--- config.mk ---
export PLATFORM = ihp-sg13g2
export DESIGN_NAME = ad7643_slave_emulator_flat
export DESIGN_NICKNAME = d
export VERILOG_FILES = /design/src/rtl/ad7643_slave_emulator_if.sv /design/src/rtl/ad7643_slave_emulator.sv /design/src/flat_wrapper.sv
export SDC_FILE = /design/constraint.sdc
export NUM_CORES = 1
export LEC_CHECK = 0
export ABC_AREA = 1
export BUFFER_PORTS_ARGS = -buffer_cell sg13g2_buf_2
export CAP_MARGIN = 30
export CORE_MARGIN = 24
export CORE_UTILIZATION = 30
export DETAILED_ROUTE_END_ITERATION = 10
export PLACE_DENSITY = 0.46
export SKIP_CTS_REPAIR_TIMING = 1
export SLEW_MARGIN = 5
export SYNTH_ARGS = -nofsm -noshare
export SYNTH_HDL_FRONTEND = slang
export SYNTH_SLANG_ARGS = --single-unit
--- constraint.sdc ---
create_clock -name clk_i -period 6.7 [get_ports clk_i]
set_clock_uncertainty 0.05 [all_clocks]
set_input_delay 1.34 -clock clk_i [delete_from_list [all_inputs] [get_ports clk_i]]
set_output_delay 1.34 -clock clk_i [all_outputs]
set_load 0.02 [all_outputs]
--- src/rtl/ad7643_slave_emulator_if.sv ---
// rtl/ad7643_slave_emulator_if.sv - AD7643 serial slave-mode pin bundle
// Master drives convert start, chip select and serial clock; the converter answers.
interface ad7643_if;
  logic cnvst;
  logic cs;
  logic sclk;
  logic sdout;
  logic busy;
  logic sync;

  modport master (output cnvst, output cs, output sclk,
                  input sdout, input busy, input sync);
  modport slave  (input cnvst, input cs, input sclk,
                  output sdout, output busy, output sync);
endinterface

--- src/rtl/ad7643_slave_emulator.sv ---
// rtl/ad7643_slave_emulator.sv - AD7643 serial slave-mode converter emulator
// Produces fixed, ramp, LFSR or external 18-bit samples behind a CNVST/CS/SCLK interface.
module ad7643_slave_emulator #(
  parameter int DATA_W      = 18,
  parameter int CONV_CYCLES = 150,
  parameter int SYNC_STAGES = 2,
  parameter int RAMP_STEP   = 1
) (
  input  logic              clk_i,
  input  logic              rst_i,
  ad7643_if.slave           ad,
  input  logic [1:0]        mode_i,
  input  logic [DATA_W-1:0] fixval_i,
  input  logic [DATA_W-1:0] extdata_i,
  input  logic              clr_ovr_i,
  output logic              overrun_o,
  output logic [15:0]       conv_cnt_o
);

  localparam int CNT_W = $clog2(CONV_CYCLES);
  localparam int BIT_W = $clog2(DATA_W);

  typedef enum logic [1:0] {S_IDLE, S_CONVERT, S_READY, S_SHIFT} state_t;

  state_t                 state_q, state_d;
  logic [SYNC_STAGES-1:0] cnvst_sq, cs_sq, sclk_sq;
  logic                   cnvst_prev_q, sclk_prev_q;
  logic [CNT_W-1:0]       cnt_q;
  logic [BIT_W-1:0]       bitcnt_q;
  logic [DATA_W-1:0]      shreg_q, ramp_q, lfsr_q, sample;
  logic [15:0]            conv_cnt_q;
  logic                   overrun_q;
  logic                   cnvst_fall, sclk_fall, cs_n;
  logic                   load_cnt, expire, shift_en, set_ovr;

  assign cnvst_fall = cnvst_prev_q & ~cnvst_sq[SYNC_STAGES-1];
  assign sclk_fall  = sclk_prev_q & ~sclk_sq[SYNC_STAGES-1];
  assign cs_n       = cs_sq[SYNC_STAGES-1];

  always_ff @(posedge clk_i or posedge rst_i) begin
    if (rst_i) begin
      cnvst_sq     <= '0;
      cs_sq        <= '0;
      sclk_sq      <= '0;
      cnvst_prev_q <= 1'b0;
      sclk_prev_q  <= 1'b0;
    end else begin
      cnvst_sq     <= {cnvst_sq[SYNC_STAGES-2:0], ad.cnvst};
      cs_sq        <= {cs_sq[SYNC_STAGES-2:0], ad.cs};
      sclk_sq      <= {sclk_sq[SYNC_STAGES-2:0], ad.sclk};
      cnvst_prev_q <= cnvst_sq[SYNC_STAGES-1];
      sclk_prev_q  <= sclk_sq[SYNC_STAGES-1];
    end
  end

  always_ff @(posedge clk_i or posedge rst_i) begin
    if (rst_i) state_q <= S_IDLE;
    else       state_q <= state_d;
  end

  always_comb begin
    state_d  = state_q;
    load_cnt = 1'b0;
    expire   = 1'b0;
    shift_en = 1'b0;
    set_ovr  = 1'b0;
    case (state_q)
      S_IDLE: begin
        if (cnvst_fall) begin
          state_d  = S_CONVERT;
          load_cnt = 1'b1;
        end
      end
      S_CONVERT: begin
        set_ovr = cnvst_fall;
        if (cnt_q == '0) begin
          expire  = 1'b1;
          state_d = S_READY;
        end
      end
      default: begin
        // A new convert start abandons whatever is left of the current word.
        if (cnvst_fall) begin
          set_ovr  = 1'b1;
          load_cnt = 1'b1;
          state_d  = S_CONVERT;
        end else if (sclk_fall && !cs_n) begin
          shift_en = 1'b1;
          state_d  = (bitcnt_q == BIT_W'(DATA_W-1)) ? S_IDLE : S_SHIFT;
        end
      end
    endcase
  end

  always_comb begin
    ad.busy  = (state_q == S_CONVERT);
    ad.sync  = (state_q == S_READY);
    ad.sdout = ((state_q == S_READY) || (state_q == S_SHIFT)) && !cs_n && shreg_q[DATA_W-1];
  end

  always_comb begin
    case (mode_i)
      2'd0:    sample = fixval_i;
      2'd1:    sample = ramp_q;
      2'd2:    sample = lfsr_q;
      default: sample = extdata_i;
    endcase
  end

  always_ff @(posedge clk_i or posedge rst_i) begin
    if (rst_i) begin
      cnt_q      <= '0;
      bitcnt_q   <= '0;
      shreg_q    <= '0;
      ramp_q     <= '0;
      lfsr_q     <= DATA_W'(1);
      conv_cnt_q <= '0;
    end else begin
      if (load_cnt) cnt_q <= CNT_W'(CONV_CYCLES-1);
      else if (state_q == S_CONVERT && cnt_q != '0) cnt_q <= cnt_q - 1'b1;
      if (expire) begin
        shreg_q    <= sample;
        bitcnt_q   <= '0;
        ramp_q     <= ramp_q + DATA_W'(RAMP_STEP);
        // Fibonacci x^18 + x^11 + 1, shifting toward the MSB.
        lfsr_q     <= {lfsr_q[DATA_W-2:0], lfsr_q[DATA_W-1] ^ lfsr_q[10]};
        conv_cnt_q <= conv_cnt_q + 16'd1;
      end else if (shift_en) begin
        shreg_q  <= {shreg_q[DATA_W-2:0], 1'b0};
        bitcnt_q <= bitcnt_q + 1'b1;
      end
    end
  end

  always_ff @(posedge clk_i or posedge rst_i) begin
    if (rst_i)          overrun_q <= 1'b0;
    else if (set_ovr)   overrun_q <= 1'b1;
    else if (clr_ovr_i) overrun_q <= 1'b0;
  end

  assign overrun_o  = overrun_q;
  assign conv_cnt_o = conv_cnt_q;

endmodule

--- src/flat_wrapper.sv ---
// flat-port wrapper written by rule: the top's interface ports become plain ports
module ad7643_slave_emulator_flat 
#(
  parameter int DATA_W      = 18,
  parameter int CONV_CYCLES = 150,
  parameter int SYNC_STAGES = 2,
  parameter int RAMP_STEP   = 1
)
  (clk_i, rst_i, mode_i, fixval_i, extdata_i, clr_ovr_i, overrun_o, conv_cnt_o, ad_cnvst, ad_cs, ad_sclk, ad_sdout, ad_busy, ad_sync);
  ad7643_if ad_i ();
  input  logic clk_i;
  input  logic rst_i;
  input  logic [1:0] mode_i;
  input  logic [DATA_W-1:0] fixval_i;
  input  logic [DATA_W-1:0] extdata_i;
  input  logic clr_ovr_i;
  output logic overrun_o;
  output logic [15:0] conv_cnt_o;
  input wire logic [$bits(ad_i.cnvst)-1:0] ad_cnvst;
  input wire logic [$bits(ad_i.cs)-1:0] ad_cs;
  input wire logic [$bits(ad_i.sclk)-1:0] ad_sclk;
  output wire logic [$bits(ad_i.sdout)-1:0] ad_sdout;
  output wire logic [$bits(ad_i.busy)-1:0] ad_busy;
  output wire logic [$bits(ad_i.sync)-1:0] ad_sync;
  assign ad_i.cnvst = ad_cnvst;
  assign ad_i.cs = ad_cs;
  assign ad_i.sclk = ad_sclk;
  assign ad_sdout = ad_i.sdout;
  assign ad_busy = ad_i.busy;
  assign ad_sync = ad_i.sync;
  ad7643_slave_emulator #(.DATA_W(DATA_W), .CONV_CYCLES(CONV_CYCLES), .SYNC_STAGES(SYNC_STAGES), .RAMP_STEP(RAMP_STEP)) u_core (.clk_i(clk_i), .rst_i(rst_i), .ad(ad_i), .mode_i(mode_i), .fixval_i(fixval_i), .extdata_i(extdata_i), .clr_ovr_i(clr_ovr_i), .overrun_o(overrun_o), .conv_cnt_o(conv_cnt_o));
endmodule
**Word-level counts from Yosys, hierarchy flattened**

Index checks and enable logic that the tools add are counted.

- $add $sub $neg: 4
- Bitwise operators: 5
- Reduce and logical (&&, ||, !) cells: 16
- Equality and inequality tests: 8
- Muxes and demuxes: 23

Operators with widths:

| operator | number |
|---|---|
| $pmux W18 S3 | 1 |
| $mux W18 | 2 |
| $add A18 B1 Y18 const B | 1 |
| $add A16 B1 Y16 const B | 1 |
| $mux W8 | 2 |
| $mux W2 | 5 |
| $mux W5 | 2 |
| $mux W1 | 9 |
| $logic_not A8 Y1 | 1 |
| $reduce_bool A8 Y1 | 1 |
| $sub A8 B1 Y8 const B | 1 |
| $eq A2 B2 Y1 const B | 3 |
| $reduce_bool A2 Y1 | 3 |
| $add A5 B1 Y5 const B | 1 |
| $eq A5 B5 Y1 const B | 1 |
| $eq A2 B1 Y1 const B | 2 |
| $logic_and A1 B1 Y1 | 4 |
| $logic_not A2 Y1 | 2 |
| $ne A2 B1 Y1 const B | 2 |
| $pmux W2 S2 | 1 |
| $reduce_and A3 Y1 | 1 |
| $reduce_bool A3 Y1 | 1 |
| $and A1 B1 Y1 | 2 |
| $not A1 Y1 | 2 |
| other kinds (5) | 5 |

- Output and inout port bits: 20
- Flip-flop bits (word level): 94

**Depth between registers and ports, before layout**

Gate-level depths: netlist of the first run.

- Word-level depth: 8
- Mapped depth: 10

**Worst setup path before layout of the first run**

No wires, ideal clock.

- Path kind: input -> register
- Start: in mode_i[1]
- End: reg u_core.shreg_q[10]
- Arrival: 2.026 ns
- Stages: 7
- Library setup time: 0.128 ns
- Setup slack: 4.496 ns
- Cell sequence: inv_1 > nor2_1 > buf_1 > a22oi_1 > a21oi_1 > a21oi_1 > o21ai_1

- Cells in the longest elaborated chain, start to end: 3

RTL lines:

| item | RTL line | source |
|---|---|---|
| start: declaration | flat_wrapper.sv:13 | `input logic [1:0] mode_i;` |
| $eq A2 B2 Y1 (tied with other cells) | ad7643_slave_emulator.sv:102 | `case (mode_i)` |
| $pmux W18 S3 * | ad7643_slave_emulator.sv:102 |  |
| $mux W18 * | ad7643_slave_emulator.sv:121 | `if (expire) begin` |
| end signal: assignment | ad7643_slave_emulator.sv:122 | `shreg_q <= sample;` |
| end signal: assignment | ad7643_slave_emulator.sv:129 | `shreg_q <= {shreg_q[DATA_W-2:0], 1'b0};` |
| end: declaration | ad7643_slave_emulator.sv:30 | `logic [DATA_W-1:0] shreg_q, ramp_q, lfsr_q, sample;` |

Every way passes the cells marked *; elsewhere a longest branch is shown, timed or not.
A chain may end at the register's enable or synchronous reset.

==> qor.txt, run 1 <==
Fmax -> 405.0 MHz
Iteration-0 DRC count of the detailed router -> 77
Sum of negative setup slack -> 0 ns
# rows -> 42
Vias in the first global route -> 3631
Clk sinks -> 94
Grt ovf -> 0
Slowest library cell on the worst path -> buf_1
Drt pass-1 iters -> 4
ANT nets after route -> 0
Floorplan core area -> 0.02560 mm2
Tapcell Cnt -> 0
Root Buffer -> buf_8
Leak -> 1062 nW
DIE HEIGHT -> 209.4 um
Max-fanout violation count -> 1
Seq/Total Area, Yosys -> 58.93%
Via-to-Cell Ratio -> 6.129
PD cells -> 173.1 mW/mm2
Average size of a mapped cell -> 16.99 um2
Complex-gate fraction of the synthesized area -> 15.37%
Flop and latch count out of synthesis -> 94
DR vias -> 3475
Largest net degree at the start of global routing -> 17
Xor and xnor area share after synthesis -> 4.272%
Clock buffer depth -> 2
Critical path cell sequence -> buf_2 -> inv_1 -> buf_1 -> buf_1 -> buf_1 -> buf_1
Min cycle time layout -> 2.469 ns
Cell mode on critical path -> buf_1
Final setup viols -> 0
Die area -> 0.04385 mm2
GP Congestion -> 0.5208
Total GRT Usage -> 5.057%
Syn. warnings -> 1
Nets@finish -> 611
Final period utilization -> 36.85%
Worst VDD drop -> 1184 uV
# H-tree levels -> 4
Multi-input gate area -> 0.002809 mm2
Final Slew Violations -> 0
Critical path arrival -> 2.54 ns
CTS tree -> built
Multiplexer area fraction after synthesis -> 0.4643%
Layout area overhead -> 19.31%
Failing checks -> fanout limit
Layout fillers -> 1656
Clk Latency, worst-skew pair -> 0.31 ns
Worst-Margin Slew -> 0.3050 ns
TritonCTS Buffers -> 17
Synthesized Nets -> 504
# diodes -> 0
Final core utilization -> 36.42%
Worst Setup Path Type -> primary input to asynchronous set/reset pin
Residual DRC count -> 0
Post-detail-place hpwl -> 13.17 mm
RSZ-0062 raised after global routing -> no
WP data required -> 6.77 ns
Post-synth cell types -> 25
Register area -> 0.004605 mm2
Final hold violations -> 0
Initial core utilization -> 30.53%
Die X-Extent -> 209.4 um
Worst setup SP type -> primary input
Worst path bufs/invs -> 6
Largest family of logic cells by synthesized area -> simple AND/OR/NAND/NOR gates
Top Ports -> 64
IO Port Bufs -> 63
Max Cap Violations -> 0
Simple-gate portion of the synthesized area -> 15.81%
Relative slew margins -> 87.84%
Final wirelength -> 16.40 mm
Max incr delay on CP -> 0.27 ns
R2r setup slk -> 4.83 ns
Tightest Hold Check Type -> flop to flop
Initial antenna violation count -> 0
Worst-path maximum fanout -> 8
DR WL/cell -> 28.93 um
Synthesized area -> 0.007816 mm2
Overall power -> 1.615 mW
Crit path max-delay family -> buffers and inverters
Status -> finished with violations
First-pass GRT wire length -> 25.01 mm
Mapped Cells -> 460
Crit end category -> asynchronous set/reset pin
Share of layout cells above drive strength 1 -> 15.52%
Reg clk slew, reported paths -> 0.03 ns
[layout make-up]
type,instances,share of cell area (%)
clock buffer,17,8.035
timing repair buffer,104,9.319
inverter,52,3.035
multi-input combinational,298,30.12
sequential,94,49.38
clock inverter,2,0.1167
[report_power, final]
part | total, mW | internal [mW] | switching (mW)
Sequential | 0.936 | 0.896 | 0.0401
Clock | 0.527 | 0.358 | 0.167
Combinational | 0.152 | 0.0622 | 0.0899
[through the flow]
| step | setup WS (ns) | instances | hold slack [ns] | area [um2] |
|---|---|---|---|---|
| floorplan | 3.481 | 460 | 0.1336 | 7816 |
| detailed placement | 3.915 | 548 | 0.1372 | 8566 |
| global placement | 3.944 | 548 | 0.1357 | 8566 |
| global route | 4.153 | 567 | 0.1509 | 9326 |
| CTS | 4.223 | 567 | 0.1383 | 9326 |
| finish | 4.231 | 567 | 0.1454 | 9326 |
[routing by layer]
metal / up-vias / wire, um / track usage [%]
Metal5: - / 0 / 0
Metal1: 1859 / - / -
Metal3: 29 / 7065 / 7.911
Metal2: 1587 / 9218 / 12.85
Metal4: 0 / 118 / 0
[state kept, by name, indices dropped and copies added (netlist names)]
signal / flops
u_core.state_q: 2
u_core.cnt_q: 8
u_core.conv_cnt_o: 16
u_core.sclk_prev_q: 1
u_core.lfsr_q: 18
u_core.sclk_sq: 2
u_core.cnvst_sq: 2
u_core.shreg_q: 18
u_core.ramp_q: 18
u_core.bitcnt_q: 5
u_core.cnvst_prev_q: 1
u_core.cs_sq: 2
u_core.overrun_o: 1
[logic make-up (layout without fill, tap and decap cells)]
group	Yosys count	after routing
buffers and inverters	68	175
xor gates and xnor gates	23	23
DFF	94	94
muxes	2	2
AOI/OAI and AO/OA	123	123
and+or+nand+nor	150	150
[cells in the final DEF (no fill, tap or decap), drive strengths merged, types with 4 or more instances in the layout]
cell type  Yosys  layout
a22oi         40      40
dfrbpq        94      94
xnor2         18      18
nand3         12      12
inv           52      54
nor4           4       4
o21ai         32      32
nand4          7       7
nor2          46      46
buf           16     121
a21o           4       4
nor2b          5       5
nor3          14      14
a21oi         47      47
xor2           5       5
nand2         58      58
[synth_stat cells]
| cell | count | area (um2) |
|---|---|---|
| dfrbpq_1 | 94 | 4605 |
| a21oi_1 | 47 | 426.4 |
| nand4_1 | 7 | 76.20 |
| a22oi_1 | 40 | 433.9 |
| nand3b_1 | 1 | 12.70 |
| nand3_1 | 12 | 108.9 |
| a21o_1 | 4 | 50.80 |
| inv_1 | 52 | 283.0 |
| mux2_1 | 2 | 36.29 |
| buf_2 | 2 | 18.14 |
| and2_1 | 1 | 9.072 |
| nor2_1 | 42 | 304.8 |
| nor3_2 | 2 | 32.66 |
| nor2b_1 | 5 | 45.36 |
| nand2_2 | 2 | 21.77 |
| nor3_1 | 12 | 108.9 |
| nor4_1 | 4 | 43.55 |
| xnor2_1 | 18 | 261.3 |
| nand2_1 | 56 | 406.4 |
| xor2_1 | 5 | 72.58 |
| nand2b_1 | 1 | 9.072 |
| nor2_2 | 4 | 43.55 |
| and3_1 | 1 | 12.70 |
| buf_1 | 14 | 101.6 |
| o21ai_1 | 32 | 290.3 |
[worst reg2reg max path, delay by kind of cell (launching register included)]
kind / cells / stage delay [ns]
AO/OA/AOI/OAI: 1 / 0.14
buffers and inverters: 6 / 0.96
flip-flops: 1 / 0.20
AND/OR/NAND/NOR: 2 / 0.37
[worst paths after layout]
kind                                    startpoint                 end  cells past startpoint
worst max-delay path                         rst_i    u_core.ramp_q[8]                      6
worst min-delay path            u_core.cnvst_sq[0]  u_core.cnvst_sq[1]                      0
worst max register to register   u_core.state_q[0]    u_core.lfsr_q[9]                      9
worst min register to register  u_core.cnvst_sq[0]  u_core.cnvst_sq[1]                      0
max in group clk_i                       mode_i[0]   u_core.shreg_q[9]                      8
min in group asynchronous                    rst_i     u_core.cnt_q[1]                      2
No activity file was read; power rests on OpenSTA's default activity.
==> inputs of run 2 (changes only) <==
ABC_AREA = 0   (was 1)
PLACE_DENSITY = 0.47   (was 0.46)
clock period = 2 ns   (was 6.7 ns; I/O delays follow)
==> run 2 against run 1 <==
  * The run still ends with fanout limit unresolved
  * Sequential cell count unchanged
  * Sequential share of layout area down 2.2 points
  * Final cell count down 18%
  * Synthesized area up 7.1%
  * Combinational power rose to 4.3 times the previous value
  * Critical path depth unchanged
  * Core utilization down 0.49 points
  * Sequential power rose to 3.3 times the previous value
  * Non-clock buffer count down 4
  * Synthesized cell count down 20%
  * Die area up 5.5%
  * Critical path type is now flop to flop
  * Largest cell class unchanged
  * Largest power group unchanged
==> qor.txt, run 2 <==
Status -> finished with violations
Failing checks -> fanout limit
WP data required -> 2.13 ns (-4.64 ns)
Synthesized Nets -> 411 (-18%)
DIE HEIGHT -> 215.1 um (+2.7%)
ANT nets after route -> 0 (unchanged)
Final wirelength -> 15.07 mm (-8.1%)
Final hold violations -> 0 (unchanged)
Ys flop type -> dfrbpq_1
Cell taking the most area after synthesis -> dfrbpq_1
Drt pass-1 iters -> 4 (unchanged)
Most frequent cells in the layout -> dfrbpq_1 (94), buf_2 (68), mux2_1 (53), buf_1 (29), xnor2_1 (23)
CTS tree -> built
Top flop regs -> u_core.lfsr_q: 18 flops, u_core.ramp_q: 18 flops, u_core.shreg_q: 18 flops
HP Start -> ad_sclk
Nets@finish -> 510 (-17%)
Sum of negative setup slack -> 0 ns (unchanged)
Final core utilization -> 35.93% (-0.49 points)
List of most frequent post-synthesis cells -> dfrbpq_1 (94), mux2_1 (53), xnor2_1 (23)
Commonest non-fill, non-tap cell in the layout -> dfrbpq_1
DR WL/cell -> 32.33 um (+12%)
Post-detail-place hpwl -> 12.02 mm (-8.7%)
Non-Filler Instances -> 466 (-18%)
Relative slew margins -> 85.89% (-1.9 points)
Tapcell Cnt -> 0 (unchanged)
DP Worst Slack -> 0.4659 ns (-3.449 ns)
Initial core utilization -> 30.85% (+0.32 points)
Mapped Cells -> 367 (-20%)
Share of layout cells above drive strength 1 -> 20.17% (+4.7 points)
Post-synth cell types -> 31 (+24%)
Worst Setup Path Type -> flop to flop
Seq/Total Area, Yosys -> 54.98% (-3.9 points)
Grt ovf -> 0 (unchanged)
Tightest Hold Check Type -> primary input to flop
Synthesized area -> 0.008375 mm2 (+7.1%)
Worst setup SP type -> flop
PD cells -> 565.9 mW/mm2 (+230%)
Clk sinks -> 94 (unchanged)
Fmax -> 655.7 MHz
Worst-Margin Slew -> 0.3537 ns (+0.04876 ns)
Post-synth top area share -> 54.98% (-3.9 points)
Die area -> 0.04626 mm2 (+5.5%)
IO Port Bufs -> 63 (unchanged)
Syn. warnings -> 1 (unchanged)
Worst Setup SP -> u_core.state_q[1]
Root Buffer -> buf_8
# H-tree levels -> 4 (unchanged)
# rows -> 43 (+2.4%)
Crit end category -> flop
Worst-path maximum fanout -> 8 (unchanged)
Register area -> 0.004605 mm2 (unchanged)
Final Slew Violations -> 0 (unchanged)
Max-fanout violation count -> 1 (unchanged)
Layout area overhead -> 16.49%
Flop and latch count out of synthesis -> 94 (unchanged)
Min cycle time layout -> 1.525 ns
Top Ports -> 64 (unchanged)
Residual DRC count -> 0 (unchanged)
Leak -> 1146 nW (+7.9%)
Clk Latency, worst-skew pair -> 0.30 ns (about the same)
Final period utilization -> 76.26%
RSZ-0062 raised after global routing -> no
Worst-case hold slack -> 0.1405 ns (-0.004903 ns)
DR vias -> 2934 (-16%)
Clock buffer depth -> 2 (unchanged)
Multi-input gate area -> 0.003446 mm2 (+23%)
TritonCTS Buffers -> 17 (unchanged)
# diodes -> 0 (unchanged)
Vias in the first global route -> 3305 (-9.0%)
Synth area leaders -> dfrbpq_1 (55%), mux2_1 (11%), mux4_1 (8.2%)
Average size of a mapped cell -> 22.82 um2 (+34%)
Initial antenna violation count -> 0 (unchanged)
RR Startpoint -> u_core.state_q[1]
Layout fillers -> 1690 (+2.1%)
Reg clk slew, reported paths -> 0.03 ns (about the same)
Largest net degree at the start of global routing -> 17 (unchanged)
Worst VDD drop -> 16570 uV (+1300%)
First-pass GRT wire length -> 22.90 mm (-8.4%)
Final worst-path setup slack -> 0.4748 ns (-3.756 ns)
Cell with the most instances after synthesis -> dfrbpq_1
Die X-Extent -> 215.1 um (+2.7%)
Via-to-Cell Ratio -> 6.296 (+2.7%)
Critical path arrival -> 1.66 ns (-0.88 ns)
Floorplan core area -> 0.02715 mm2 (+6.0%)
Placed cells -> 447 (-18%)
GP Congestion -> 0.5087 (-2.3%)
Total GRT Usage -> 4.576% (-0.48 points)
Max Cap Violations -> 0 (unchanged)
Final setup viols -> 0 (unchanged)
Iteration-0 DRC count of the detailed router -> 84 (+9.1%)
run 2: worst paths after layout:
| kind | end | slack, ns | cells after the start |
|---|---|---|---|
| worst min-delay path | u_core.sclk_sq[0] | 0.14 | 1 |
| worst max register to register | u_core.lfsr_q[2] | 0.47 | 6 |
| worst max-delay path | u_core.lfsr_q[2] | 0.47 | 6 |
| min in group asynchronous | u_core.conv_cnt_o[11] | 0.32 | 2 |
| max in group asynchronous | u_core.shreg_q[14] | 1.04 | 4 |
| worst min register to register | u_core.cs_sq[1] | 0.14 | 0 |
run 2: cells by family after synthesis:
logic type             share of synthesized area, %
AND/OR/NAND/NOR                               12.85
flip-flops                                    54.98
multiplexers                                  19.67
XOR/XNOR                                      6.586
buffers and inverters                         3.878
AO/OA/AOI/OAI                                 2.036
run 2: metrics by stage:
stage	area (um2)	total power [mW]
after detailed placement	8996	3.800
after global placement	8996	3.796
after CTS	9756	5.580
after global routing	9756	5.732
after floorplan	8377	3.625
final	9756	5.521
run 2: per-layer routing:
metal	track usage, %	vias to the layer above	wire (um)
Metal5	0	-	0
Metal2	11.03	1309	8083
Metal4	0	0	72
Metal3	7.630	20	6910
Metal1	-	1605	-
run 2: worst max-delay path, cell delays in order (launching register included):
cell,delay (ns)
dfrbpq_1,0.21
nand2b_1,0.21
inv_2,0.11
nand4_1,0.28
buf_1,0.20
buf_1,0.19
mux2_1,0.17
run 2: power by group:
group	switching (mW)	internal, mW	total, mW
Sequential	0.144	2.97	3.11
Clock	0.554	1.20	1.75
Combinational	0.299	0.357	0.656
Total	0.997	4.52	5.52
run 2: area by class of cell:
cell class | instances | share of cell area (%)
flip-flops and latches | 94 | 47.20
clock buffers | 17 | 7.681
inverters | 13 | 0.7625
multi-input cells | 240 | 35.32
repair buffers | 100 | 8.927
clock inverters | 2 | 0.1116
==> inputs of run 3 (changes only) <==
ABC_AREA = 1   (was 0)
PLACE_DENSITY = 0.46   (was 0.47)
clock period = 1.5 ns   (was 2 ns; I/O delays follow)
==> run 3 against run 2 <==
  * The run still ends with fanout limit unresolved
  * Via count increased by 22%
  * Worst hold slack got worse by 0.048 ns
  * Sequential share of layout area increased by 0.38 points
==> qor.txt, run 3 (synthesis results as in run 1) <==
Final period utilization -> 94.04% (+18 points)
CTS tree -> built
Worst VDD drop -> 23610 uV (+42%)
Layout Cell Area excl Fill -> 0.009689 mm2 (-0.69%)
First-pass GRT wire length -> 24.93 mm (+8.9%)
RR Startpoint -> u_core.ramp_q[1]
# H-tree levels -> 4 (unchanged)
GP Congestion -> 0.5272 (+3.6%)
Register area -> 0.004610 mm2 (+0.12%)
DR WL/cell -> 27.50 um (-15%)
Vias in the first global route -> 3775 (+14%)
IO Port Bufs -> 63 (unchanged)
Combinational share of power -> 10.0% (-1.9 points)
Clk sinks -> 94 (unchanged)
Tapcell Cnt -> 0 (unchanged)
# rows -> 42 (-2.3%)
Max-fanout violation count -> 1 (unchanged)
Root Buffer -> buf_8
Worst setup SP type -> flop
Clock buffer depth -> 2 (unchanged)
Worst-path maximum fanout -> 4 (-4)
Final hold violations -> 0 (unchanged)
Top flop regs -> u_core.lfsr_q: 18 flops, u_core.ramp_q: 18 flops, u_core.shreg_q: 18 flops
Post-detail-place hpwl -> 13.06 mm (+8.6%)
Clock power share -> 32.4% (+0.6 points)
Worst Setup Path Type -> flop to flop
Min cycle time layout -> 1.411 ns (-0.1146 ns)
DR vias -> 3578 (+22%)
Multi-input gate area -> 0.002832 mm2 (-18%)
Slowest library cell on the worst path -> dfrbpq_1
R2r setup slk -> 0.09 ns (-0.39 ns)
End of the worst hold path -> u_core.overrun_o
Sequential power share -> 57.6% (+1.3 points)
ANT nets after route -> 0 (unchanged)
Most frequent cells in the layout -> dfrbpq_1 (91), buf_2 (75), nand2_1 (56), inv_1 (52), buf_1 (51)
Clk Latency, worst-skew pair -> 0.30 ns (about the same)
R2R cell count -> 8 (+2)
Largest net degree at the start of global routing -> 17 (unchanged)
Final Slew Violations -> 0 (unchanged)
Sum of negative setup slack -> 0 ns (unchanged)
Worst-case hold slack -> 0.09243 ns (-0.04807 ns)
Drt pass-1 iters -> 4 (unchanged)
Total GRT Usage -> 5.040% (+0.46 points)
Cell mode on critical path -> nand4_1
Share of layout cells above drive strength 1 -> 19.26% (-0.91 points)
DIE HEIGHT -> 209.4 um (-2.6%)
Nets@finish -> 641 (+26%)
Fmax -> 708.9 MHz (+8.1%)
Initial antenna violation count -> 0 (unchanged)
Sw power -> 1.347 mW (+35%)
Floorplan core area -> 0.02560 mm2 (-5.7%)
Worst-Margin Slew -> 0.3442 ns (-0.009578 ns)
Residual DRC count -> 0 (unchanged)
Top Ports -> 64 (unchanged)
Final wirelength -> 16.42 mm (+9.0%)
HP Start -> clr_ovr_i
Grt ovf -> 0 (unchanged)
Layout area overhead -> 23.96%
RR Endpoint -> u_core.ramp_q[17]
Status -> finished with violations
Layout fillers -> 1627 (-3.7%)
Max Cap Violations -> 0 (unchanged)
Reg clk slew, reported paths -> 0.03 ns (about the same)
PD cells -> 750.1 mW/mm2 (+33%)
# diodes -> 0 (unchanged)
Failing checks -> fanout limit
Iteration-0 DRC count of the detailed router -> 196 (+130%)
Tightest Hold Check Type -> primary input to flop
Relative slew margins -> 86.27% (+0.38 points)
TritonCTS Buffers -> 17 (unchanged)
Critical path arrival -> 1.54 ns (-0.12 ns)
Final core utilization -> 37.84% (+1.9 points)
Final setup viols -> 0 (unchanged)
Crit end category -> flop
Initial core utilization -> 30.53% (-0.32 points)
Max incr delay on CP -> 0.20 ns (-0.08 ns)
Leak -> 1046 nW (-8.7%)
Switching share of power -> 18.53% (+0.47 points)
Commonest non-fill, non-tap cell in the layout -> dfrbpq_1
Die X-Extent -> 209.4 um (-2.6%)
Cells on Worst Hold Path -> 2 (+1)
Critical path cell sequence -> nand2_1 -> nor3_2 -> nand4_1 -> nor3_2 -> nand4_1 -> nor2b_2 -> nand4_1 -> nand2_1
Pint -> 5.920 mW (+31%)
Overall power -> 7.268 mW (+32%)
Die area -> 0.04385 mm2 (-5.2%)
Via-to-Cell Ratio -> 5.993 (-4.8%)
WP data required -> 1.63 ns (-0.50 ns)
DP Area -> 0.008807 mm2 (-2.1%)
[run 3: cell count changes in the layout (fill, tap and decap cells not counted), sizes merged, moves of 32 or more]
cell   delta
a21oi    +44
a22oi    +38
inv      +39
mux2     -51
nand2    +36
nor2     +32
[run 3: per-layer routing]
layer,up-vias,wire [um],track usage [%]
Metal4,0,302,0.1185
Metal1,1917,-,-
Metal3,54,7101,7.996
Metal2,1607,9012,12.54
Metal5,-,0,0
[run 3: final cells by class]
| cell class | count | area share [%] |
|---|---|---|
| flip-flops and latches | 94 | 47.58 |
| multi-input cells | 298 | 29.23 |
| clock inverters | 2 | 0.1124 |
| inverters | 52 | 2.959 |
| repair buffers | 134 | 12.38 |
| clock buffers | 17 | 7.734 |
[run 3: through the flow]
step / worst slack [ns] / instances
detailed placement: 0.07538 / 570
global placement: 0.1150 / 570
floorplan: 0.1212 / 460
global route: -0.01504 / 597
finish: 0.08944 / 597
CTS: 0.07033 / 589
[run 3: critical path, delay by kind of cell (launching register included)]
kind / cells / cell delay (ns)
and+or+nand+nor: 8 / 1.05
DFF: 1 / 0.20
[run 3: worst max-delay path by stage]
stage / startpoint / endpoint / slack, ns / depth (start not counted)
2_1_floorplan: rst_i / u_core.bitcnt_q[0] / 0.12 / 1
5_1_grt: u_core.cnt_q[0] / u_core.ramp_q[17] / -0.02 / 10
3_3_place_gp: u_core.cnt_q[2] / u_core.conv_cnt_o[6] / 0.12 / 10
3_5_place_dp: u_core.cnt_q[2] / u_core.lfsr_q[12] / 0.08 / 10
4_1_cts: u_core.cnt_q[2] / u_core.conv_cnt_o[6] / 0.07 / 10
6_report: u_core.ramp_q[1] / u_core.ramp_q[17] / 0.09 / 8
[run 3: power groups by stage]
stage | clock, mW | combinational (mW) | sequential [mW]
after CTS | 2.40 | 0.723 | 4.18
after global routing | 2.50 | 0.841 | 4.22
after detailed placement | 0 | 0.716 | 4.21
after floorplan | 0 | 0.472 | 4.16
after global placement | 0 | 0.706 | 4.20
final | 2.35 | 0.730 | 4.19
